### src/rtl/paralelo_serial_tx_pkg.sv
// Shared PHY constants and state encoding for the serial transmitter and its matching receiver.
package paralelo_serial_tx_pkg;
  localparam int         PHY_WIDTH      = 8;
  localparam logic [7:0] PHY_COMMA      = 8'hBC;
  localparam int         PHY_SYNC_WORDS = 4;

  typedef enum logic {
    ST_SYNC = 1'b0,
    ST_RUN  = 1'b1
  } tx_state_t;
endpackage

### src/rtl/paralelo_serial_tx.sv
// Word-to-serial transmitter, MSB first, comma fill when idle; a word accepted on edge N shows its MSB from edge N.
// ready_out pulses once per word boundary in RUN; an unaccepted valid_in simply waits for the next pulse.
module paralelo_serial_tx
  import paralelo_serial_tx_pkg::*;
#(
  parameter int               WIDTH      = PHY_WIDTH,
  parameter logic [WIDTH-1:0] COMMA      = PHY_COMMA,
  parameter int               SYNC_WORDS = PHY_SYNC_WORDS
) (
  input  logic             clk_32f,
  input  logic             reset_L,
  input  logic [WIDTH-1:0] data_in,
  input  logic             valid_in,
  output logic             ready_out,
  output logic             data_out,
  output logic             active,
  output logic             word_start
);

  localparam int CW = $clog2(WIDTH);
  localparam int SW = $clog2(SYNC_WORDS + 1);
  localparam logic [CW-1:0] LAST_BIT  = CW'(WIDTH - 1);
  localparam logic [SW-1:0] LAST_SYNC = SW'(SYNC_WORDS - 1);

  logic [WIDTH-1:0] shift_reg;
  logic [CW-1:0]    bit_cnt;
  logic [SW-1:0]    sync_cnt;
  tx_state_t        state;

  always_ff @(posedge clk_32f or negedge reset_L) begin
    if (!reset_L) begin
      shift_reg <= '0;
      bit_cnt   <= LAST_BIT;
      sync_cnt  <= '0;
      state     <= ST_SYNC;
      active    <= 1'b0;
    end else if (bit_cnt == LAST_BIT) begin
      bit_cnt <= '0;
      if (state == ST_SYNC) begin
        shift_reg <= COMMA;
        sync_cnt  <= sync_cnt + SW'(1);
        // The edge loading the last preamble comma also opens the data path.
        if (sync_cnt == LAST_SYNC) begin
          state  <= ST_RUN;
          active <= 1'b1;
        end
      end else begin
        shift_reg <= valid_in ? data_in : COMMA;
      end
    end else begin
      shift_reg <= shift_reg << 1;
      bit_cnt   <= bit_cnt + CW'(1);
    end
  end

  assign ready_out  = (state == ST_RUN) && (bit_cnt == LAST_BIT);
  assign data_out   = shift_reg[WIDTH-1];
  // The reset value of shift_reg is not a word, so no start marker until the first load.
  assign word_start = (bit_cnt == '0) && ((state != ST_SYNC) || (sync_cnt != '0));

endmodule

### config.mk
export PLATFORM = ihp-sg13g2
export DESIGN_NAME = paralelo_serial_tx
export DESIGN_NICKNAME = d
export VERILOG_FILES = /design/src/rtl/paralelo_serial_tx_pkg.sv /design/src/rtl/paralelo_serial_tx.sv
export SDC_FILE = /design/constraint.sdc
export NUM_CORES = 1
export LEC_CHECK = 0
export BUFFER_PORTS_ARGS = -buffer_cell sg13g2_buf_1
export CAP_MARGIN = 10
export CORE_AREA = 18 18 81 84
export CTS_BUF_LIST = sg13g2_buf_8
export CTS_CLUSTER_SIZE = 4
export DETAILED_ROUTE_END_ITERATION = 7
export DIE_AREA = 0 0 99 102
export HOLD_SLACK_MARGIN = 0.02
export PLACE_DENSITY = 0.63
export SLEW_MARGIN = 40
export SYNTH_ARGS = -nofsm -noshare
export SYNTH_HDL_FRONTEND = slang
export SYNTH_SLANG_ARGS = --single-unit
### constraint.sdc
create_clock -name clk_32f -period 1 [get_ports clk_32f]
set_clock_uncertainty 0.1 [all_clocks]
set_input_delay 0.15 -clock clk_32f [delete_from_list [all_inputs] [get_ports clk_32f]]
set_output_delay 0.15 -clock clk_32f [all_outputs]
set_load 0.02 [all_outputs]
==> reports/qor.yml, run 1 <==
status:
  status: "completed"
grt:
  grt.overflow.total: 0
  grt_antenna_before_repair: 0
  grt_pass1_vias: 537
  grt_usage: 0.03160
  grt_pass1_wl_um: 3232
  grt_max_degree: 9
die:
  fp-row-count: 17
  n_tap_cell: 0
  die_area_um2: 10100
  ios: 15
  die_h_um: 102
  start_util: 0.3018
  core_um2: 4010
  die-width_um: 99
placed_design:
  gp_congestion: 0.4396
  portBuffers: 14
  dp_hpwl_um: 1498
  place_inst: 81
  placedInstanceArea_um2: 1363
drt:
  ant_nets: 0
  viasPerCell: 5.573
  vias: 496
  drcViolationCount: 0
  first_pass_iters: 3
  drt-initial-drc-count: 49
  routed_wl_um: 1970
  routedWlPerCell_um: 22.13
timing:
  report.final.hold_viol_count: 0
  fmax_mhz: 1068
  worstMarginPinSlew_ns: 0.2315
  rsz0062_at_grt: "true"
  setup_viol: 0
  maxSlewViolCount: 0
  period_share: 0.9365
  fanout_violations: 0
  fin_crit_ns: 0.9365
  slew_headroom: 0.9077
synth:
  syn-num-nets: 71
  yosysWarningCount: 1
  yosysSeqAreaShare: 0.6477
  synth_cell_types: 16
  syn_area_um2: 1210
  synthCells: 60
  avgSynthCellArea_um2: 20.17
  synth-seq-cells: 16
critical_path:
  cp.arrival_ns: 0.85
  worstSetupPathType: "flop to flop"
  slowest_stage: "nor4_2"
  cp_data_required_time_ns: 0.92
  crit_path_max_incr_delay_ns: 0.23
  crit_chain: "nor4_2 -> nand3_1 -> xnor2_1"
  worstPathMaxFanout: 3
  start_kind: "flop"
  end_kind: "flop"
pwr:
  leakagePower_uw: 0.1625
  power.total_uw: 1408
  powerDensity_nw_per_um2: 907.5
  max-vdd-ir-drop_mv: 3.724
cells_and_area:
  n_antenna_cell: 0
  final_cells: 89
  nNetsFinal: 102
  largest_reg_flops: 8
  register_area_um2: 789.3
  fin_util: 0.3869
  fillCellCount: 257
  area_delta_synth_final_pct: 28.19
  layout_common_cells: "18 x buf_1, 14 x o21ai_1, 13 x dfrbpq_1, 10 x inv_1, 7 x buf_8"
  multi_input_area_um2: 366.5
  fin_area_um2: 1551
  drive_gt1_frac: 0.2247
  layout_commonest_cell: "buf_1"
clock_network:
  cts_inserted_buffers: 5
  cts-root-buf: "buf_8"
  clkTransAtPathRegs_ns: 0.02
  htreeDepth: 2
  holdBufCountCts: 0
  cts_tree: "done"
  cts.path.max_buffers: 2
  worstSkewPairLatency_ns: 0.14
  clkSinkCount: 16
flow_run:
  max_cap_viol_count: 0
hold_path:
  hold_path_class: "input port to flop"
## cell type report
type | instances | area share
Sequential cell | 16 | 0.5088
Multi-Input combinational cell | 33 | 0.2363
Timing Repair Buffer | 25 | 0.1439
Clock buffer | 5 | 0.07602
Inverter | 10 | 0.03509
## what timing repair did
item,CTS,global route
setup endpoints to repair,2,6
pin swaps,1,2
resized for setup,2,10
setup buffers,2,1
## where the power goes
group | internal [µW] | total (µW) | switching [µW]
logic | 12.8 | 33.2 | 20.4
clock network | 367 | 535 | 168
registers | 837 | 839 | 2.31
## cells in the mapped netlist (all sizes together)
library cell	count	area, µm²
dfrbpq	16	783.8
o21ai	14	127.0
inv	10	54.43
nand4	3	32.66
xnor2	3	43.55
nand2	2	14.52
nand2b	2	18.14
nand3	2	18.14
nor4	2	32.66
and2	1	9.072
and4	1	14.52
buf	1	23.59
nor2	1	7.258
nor3	1	16.33
xor2	1	14.52
## stage by stage
step / setup slack [ns] / hold slack, ns / setup TNS [ns]
after CTS: 0.01270 / 0.08133 / 0
after floorplan: 0.03187 / 0.1470 / 0
after global placement: 0.07003 / 0.1672 / 0
after global routing: -0.0007463 / 0.08098 / -0.0007463
after detailed placement: 0.02111 / 0.1712 / 0
final: 0.06345 / 0.08231 / 0
## critical path: cells and delay by family, from the launching register on
kind / cells / cell delay [ns]
and+or+nand+nor: 2 / 0.40
xor gates and xnor gates: 1 / 0.12
DFF: 1 / 0.20
## worst paths after layout
kind	from	endpoint	slack [ns]	depth (start not counted)
min in group asynchronous	reset_L	shift_reg[2]	0.11	1
max reg2reg	state	sync_cnt[2]	0.06	3
max	state	sync_cnt[2]	0.06	3
max in group asynchronous	reset_L	shift_reg[5]	0.40	2
min	data_in[0]	shift_reg[0]	0.08	2
min reg2reg	active	active	0.17	2
## routing by layer
metal	track usage	vias up	share of wire	routed length (µm)
Metal2	0.07992	217	0.52	1029
Metal1	-	275	-	-
Metal4	0	0	0.0091	18
Metal5	0	-	0	0
Metal3	0.04942	4	0.47	922
## logic make-up (layout without fill, tap and decap cells)
logic type                count (synthesis)  after routing  synth area share
buffers and inverters                    11             40           0.06447
DFF                                      16             16            0.6477
xor gates and xnor gates                  4              4           0.04798
and+or+nand+nor                          15             15            0.1349
AOI/OAI and AO/OA                        14             14            0.1049
(Power assumes the default switching activity.)
==> run 2: changes to the inputs <==
--- a/config.mk
+++ b/config.mk
@@ -13,6 +13,7 @@
 export DETAILED_ROUTE_END_ITERATION = 7
 export DIE_AREA = 0 0 99 102
 export HOLD_SLACK_MARGIN = 0.02
+export MAX_ROUTING_LAYER = Metal4
 export PLACE_DENSITY = 0.63
 export SLEW_MARGIN = 40
 export SYNTH_ARGS = -nofsm -noshare
==> run 2 against run 1 <==
Effect of this change:
- flip-flop and latch count unchanged
- cell count unchanged
- combinational power about the same
- sequential power about the same
- die area unchanged
- clock power about the same
- design area unchanged
- register-to-register slack about the same
- via count up 2.0%
- largest cell class unchanged
- highest routed layer unchanged
==> reports/qor.yml, run 2 (synthesis gave the netlist of run 1 again) <==
clock_network:
  clkSinkCount: 16  # unchanged
  cts.path.max_buffers: 2  # unchanged
  htreeDepth: 2  # unchanged
  cts_tree: "done"
  cts_inserted_buffers: 5  # unchanged
  cts-root-buf: "buf_8"
  clkTransAtPathRegs_ns: 0.02  # about the same
  worstSkewPairLatency_ns: 0.14  # about the same
placed_design:
  portBuffers: 14  # unchanged
  gp_congestion: 0.5441  # +24%
  dp_hpwl_um: 1498  # unchanged
  place_inst: 81  # unchanged
grt:
  grt_pass1_vias: 544  # +1.3%
  grt.overflow.total: 0  # unchanged
  use_metal3: 0.04942  # unchanged
  metal2_usage: 0.07992  # unchanged
  grt_pass1_wl_um: 3232  # unchanged
  grt_usage: 0.04363  # +0.01203
  globalRoutemetal4Util: 0  # unchanged
  grt.busiest_layer: "Metal2"
  grt_antenna_before_repair: 0  # unchanged
  grt_max_degree: 9  # unchanged
cells_and_area:
  layout_common_cells: "18 x buf_1, 14 x o21ai_1, 13 x dfrbpq_1, 10 x inv_1, 7 x buf_8"
  n_antenna_cell: 0  # unchanged
  largest_reg_flops: 8  # unchanged
  drive_gt1_frac: 0.2247  # unchanged
  layout_commonest_cell: "buf_1"
  area_delta_synth_final_pct: 28.19  # unchanged
  final_cells: 89  # unchanged
  nNetsFinal: 102  # unchanged
timing:
  fanout_violations: 0  # unchanged
  setup_viol: 0  # unchanged
  slew_headroom: 0.9061  # -0.001551
  fin_crit_ns: 0.9324  # -0.004174 ns
  rsz0062_at_grt: "true"
  fmax_mhz: 1073  # +0.45%
  maxSlewViolCount: 0  # unchanged
  report.final.hold_viol_count: 0  # unchanged
  tns_ns: 0  # unchanged
  period_share: 0.9324  # -0.004174
  worstMarginPinSlew_ns: 0.2354  # +0.003890 ns
drt:
  routed_wl_um: 1972  # +0.10%
  ant_nets: 0  # unchanged
  viasPerCell: 5.685  # +2.0%
  drcViolationCount: 0  # unchanged
  routedWlPerCell_um: 22.16  # +0.10%
  drt-initial-drc-count: 41  # -16%
  first_pass_iters: 4  # +1
  vias: 506  # +2.0%
die:
  die_area_um2: 10100  # unchanged
  fp-row-count: 17  # unchanged
  core_um2: 4010  # unchanged
  die-width_um: 99  # unchanged
  die_h_um: 102  # unchanged
  ios: 15  # unchanged
  start_util: 0.3018  # unchanged
  n_tap_cell: 0  # unchanged
pwr:
  powerDensity_nw_per_um2: 908.1  # about the same
  leakagePower_uw: 0.1625  # unchanged
  max-vdd-ir-drop_mv: 3.723  # about the same
critical_path:
  start_kind: "flop"
  end_kind: "flop"
  worstPathMaxFanout: 3  # unchanged
  cp.arrival_ns: 0.85  # about the same
  cp_data_required_time_ns: 0.92  # about the same
  worstSetupPathType: "flop to flop"
  crit_chain: "nor4_2 -> nand3_1 -> xnor2_1"
  r2r_setup_slack_ns: 0.07  # about the same
  path_buf_inv: 0  # unchanged
  crit_family: "simple AND/OR/NAND/NOR gates"
  crit_path_max_incr_delay_ns: 0.22  # about the same
  slowest_stage: "nor4_2"
status:
  status: "completed"
flow_run:
  max_cap_viol_count: 0  # unchanged
hold_path:
  hold_path_class: "input port to flop"
==> run 2: cell counts in the layout (fill, tap and decap cells not counted) <==
Identical to the previous run, type by type.
==> run 2: power breakdown <==
group / total [µW] / internal, µW / switching [µW]
logic: 33.0 / 12.8 / 20.2
clock network: 537 / 367 / 170
registers: 839 / 837 / 2.26
==> run 2: final cells by class <==
cell class	instances	area [µm²]
timing repair buffer	25	223.2
clock buffer	5	117.9
multi-input combinational	33	366.5
fill	257	2459
sequential	16	789.3
inverter	10	54.43
==> run 2: per-layer routing <==
metal | wire (µm) | up-vias
Metal2 | 1005 | 226
Metal5 | 0 | -
Metal1 | - | 276
Metal4 | 23 | 0
Metal3 | 943 | 4
==> run 2: what timing repair did <==
action | 4_1_cts | 5_1_grt
hold buffers | 0 | 0
pin swaps | 1 | 2
gates resized for setup | 2 | 10
setup buffers | 2 | 1
endpoints found under the setup margin | 2 | 6
==> run 2: path summary, 6_finish.rpt <==
kind,startpoint,end,depth (start not counted)
worst max-delay path,state,sync_cnt[2],3
worst min-delay path,data_in[0],shift_reg[0],2
worst max register to register,state,sync_cnt[2],3
worst min register to register,active,active,2
max in group asynchronous,reset_L,shift_reg[5],2
min in group asynchronous,reset_L,shift_reg[2],1
==> run 2: per-stage QoR <==
stage	power, µW	utilization	instance area [µm²]	worst slack, ns	hold slack (ns)
global placement	873.6	0.3398	1363	0.07003	0.1672
global route	1449	0.3869	1551	-0.0007463	0.08098
CTS	1414	0.3742	1501	0.01270	0.08133
floorplan	851.7	-	1210	0.03187	0.1470
finish	1409	0.3869	1551	0.06763	0.08125
detailed placement	874.6	0.3398	1363	0.02111	0.1712
==> run 2: worst register-to-register path: cells and delay by family (launching register included) <==
| kind | cells | stage delay, ns |
|---|---|---|
| AND/OR/NAND/NOR | 2 | 0.39 |
| flip-flops | 1 | 0.20 |
| XOR/XNOR | 1 | 0.12 |
==> run 3: changes to the inputs <==
==> constraint.sdc (replaced) <==
create_clock -name clk_32f -period 1 [get_ports clk_32f]
set_clock_uncertainty 0.1 [all_clocks]
set_input_delay 0.05 -clock clk_32f [delete_from_list [all_inputs] [get_ports clk_32f]]
set_output_delay 0.05 -clock clk_32f [all_outputs]
set_load 0.02 [all_outputs]
==> run 3 against run 2 <==
Effect of this change:
- routed wire length is 1.7% higher
- critical path type unchanged
- largest power group unchanged
- count of clock-buffer cells in the layout unchanged
- maximum frequency grew 1.8%
- clock power is essentially flat
==> reports/qor.yml, run 3 (synthesis gave the netlist of run 1 again) <==
status:
  status: "completed"
critical_path:
  worstPathMaxFanout: 7  # +4
  end_kind: "flop"
  worstSetupPathType: "flop to flop"
  start_kind: "flop"
  cp.arrival_ns: 0.83  # -0.02 ns
  r2r_setup_slack_ns: 0.08  # +0.02 ns
  r2r_start: "bit_cnt[0]"
  cp_data_required_time_ns: 0.91  # about the same
  crit_start: "bit_cnt[0]"
drt:
  first_pass_iters: 3  # -1
  routed_wl_um: 2005  # +1.7%
  routedWlPerCell_um: 21.56  # -2.7%
  viasPerCell: 5.323  # -6.4%
  vias: 495  # -2.2%
  drcViolationCount: 0  # unchanged
  drt-initial-drc-count: 31  # -24%
  ant_nets: 0  # unchanged
clock_network:
  htreeDepth: 2  # unchanged
  cts_tree: "done"
  cts-root-buf: "buf_8"
  cts.path.max_buffers: 2  # unchanged
  clkTransAtPathRegs_ns: 0.02  # about the same
  cts_inserted_buffers: 5  # unchanged
  worstSkewPairLatency_ns: 0.14  # about the same
  clkSinkCount: 16  # unchanged
die:
  n_tap_cell: 0  # unchanged
  die_area_um2: 10100  # unchanged
  core_um2: 4010  # unchanged
  ios: 15  # unchanged
  start_util: 0.3018  # unchanged
  die-width_um: 99  # unchanged
  die_h_um: 102  # unchanged
  fp-row-count: 17  # unchanged
grt:
  grt_max_degree: 9  # unchanged
  grt_usage: 0.04420  # +0.0005760
  grt_pass1_vias: 526  # -3.3%
  grt_antenna_before_repair: 0  # unchanged
  grt.overflow.total: 0  # unchanged
  grt_pass1_wl_um: 3283  # +1.6%
cells_and_area:
  layout_common_cells: "23 x buf_1, 16 x dfrbpq_1, 14 x o21ai_1, 10 x inv_1, 5 x buf_8"
  fin_area_um2: 1562  # +0.70%
  nNetsFinal: 106  # +3.9%
  area_delta_synth_final_pct: 29.09
  layout_commonest_cell: "buf_1"
  largest_reg_flops: 8  # unchanged
  drive_gt1_frac: 0.1290  # -0.09569
  n_antenna_cell: 0  # unchanged
pwr:
  p_clk_frac: 0.379  # -0.002
  max-vdd-ir-drop_mv: 1.987  # -47%
  leakagePower_uw: 0.1611  # -0.89%
  pwr-share-comb: 0.028  # +0.005
  switching_share: 0.1350  # -0.001341
  powerDensity_nw_per_um2: 903.1  # -0.55%
  power.total_uw: 1411  # +0.14%
  p_int_uw: 1220  # +0.30%
  switchingPower_uw: 190.5  # -0.84%
  seqPwrFrac: 0.593  # -0.003
hold_path:
  min_from: "data_in[5]"
  hold_path_class: "input port to flop"
timing:
  fanout_violations: 0  # unchanged
  hold_slack_ns: 0.02980  # -0.05145 ns
  slew_headroom: 0.9096  # +0.003476
  report.final.hold_viol_count: 0  # unchanged
  setup_viol: 0  # unchanged
  worst_slack_ns: 0.08368  # +0.01605 ns
  fmax_mhz: 1091  # +1.8%
  fin_crit_ns: 0.9163  # -0.01605 ns
  rsz0062_at_grt: "false"
  maxSlewViolCount: 0  # unchanged
  tns_ns: 0  # unchanged
  period_share: 0.9163  # -0.01605
  worstMarginPinSlew_ns: 0.2266  # -0.008716 ns
placed_design:
  dpl_worst_slack_ns: 0.04455  # +0.02344 ns
  placedInstanceArea_um2: 1368  # +0.40%
  gp_congestion: 0.5443  # about the same
  portBuffers: 14  # unchanged
  dp_hpwl_um: 1562  # +4.2%
flow_run:
  max_cap_viol_count: 0  # unchanged
## run 3: cell types whose count changed in the layout (fill, tap and decap cells not counted)
cell / previous run / this run
dfrbpq_1: 13 / 16
buf_2: 5 / 3
nor2_1: 0 / 1
dlygate4sd3_1: 0 / 3
buf_1: 18 / 23
dfrbpq_2: 3 / 0
buf_8: 7 / 5
nor2_2: 1 / 0
## run 3: per-layer routing
| metal | routed length (µm) | track usage | vias up | part of all wire |
|---|---|---|---|---|
| Metal3 | 945 | 0.04980 | 2 | 0.47 |
| Metal4 | 2 | 0 | 0 | 0.0010 |
| Metal2 | 1058 | 0.08134 | 209 | 0.53 |
| Metal1 | - | - | 284 | - |
| Metal5 | 0 | - | - | 0 |
## run 3: worst paths after layout
path / end / depth (start not counted)
worst min-delay path: shift_reg[5] / 3
worst min register to register: shift_reg[7] / 2
min in group asynchronous: active / 2
max in group asynchronous: shift_reg[6] / 2
worst max register to register: shift_reg[4] / 4
worst max-delay path: shift_reg[4] / 4
## run 3: final cells by class
type	instances	area (µm²)
repair buffers	29	243.1
inverters	10	54.43
fillers	257	2448
clock buffers	5	117.9
flip-flops and latches	16	783.8
multi-input cells	33	362.9
## run 3: through the flow
step / instances / utilization
3_3_place_gp: 84 / 0.3412
5_1_grt: 93 / 0.3896
2_1_floorplan: 60 / -
4_1_cts: 93 / 0.3855
6_report: 93 / 0.3896
3_5_place_dp: 84 / 0.3412
## run 3: power by group through the flow
stage	logic (µW)	clock network [µW]	registers [µW]
after floorplan	8.63	0	843
after global placement	32.0	0	842
after detailed placement	32.7	0	842
after CTS	40.0	543	837
after global routing	45.0	572	838
final	39.6	534	837
## run 3: critical path, cell delays in order (launching register included)
cell and delay (ns):
dfrbpq_1 0.20, nor3_2 0.17, buf_2 0.16, buf_1 0.11, o21ai_1 0.06
## run 3: what timing repair did
item	CTS	global route
pin swaps	0	1
hold buffers	3	0
setup buffers	1	1
gates resized for setup	1	4
endpoints found under the setup margin	1	7
endpoints found under the hold margin	3	0
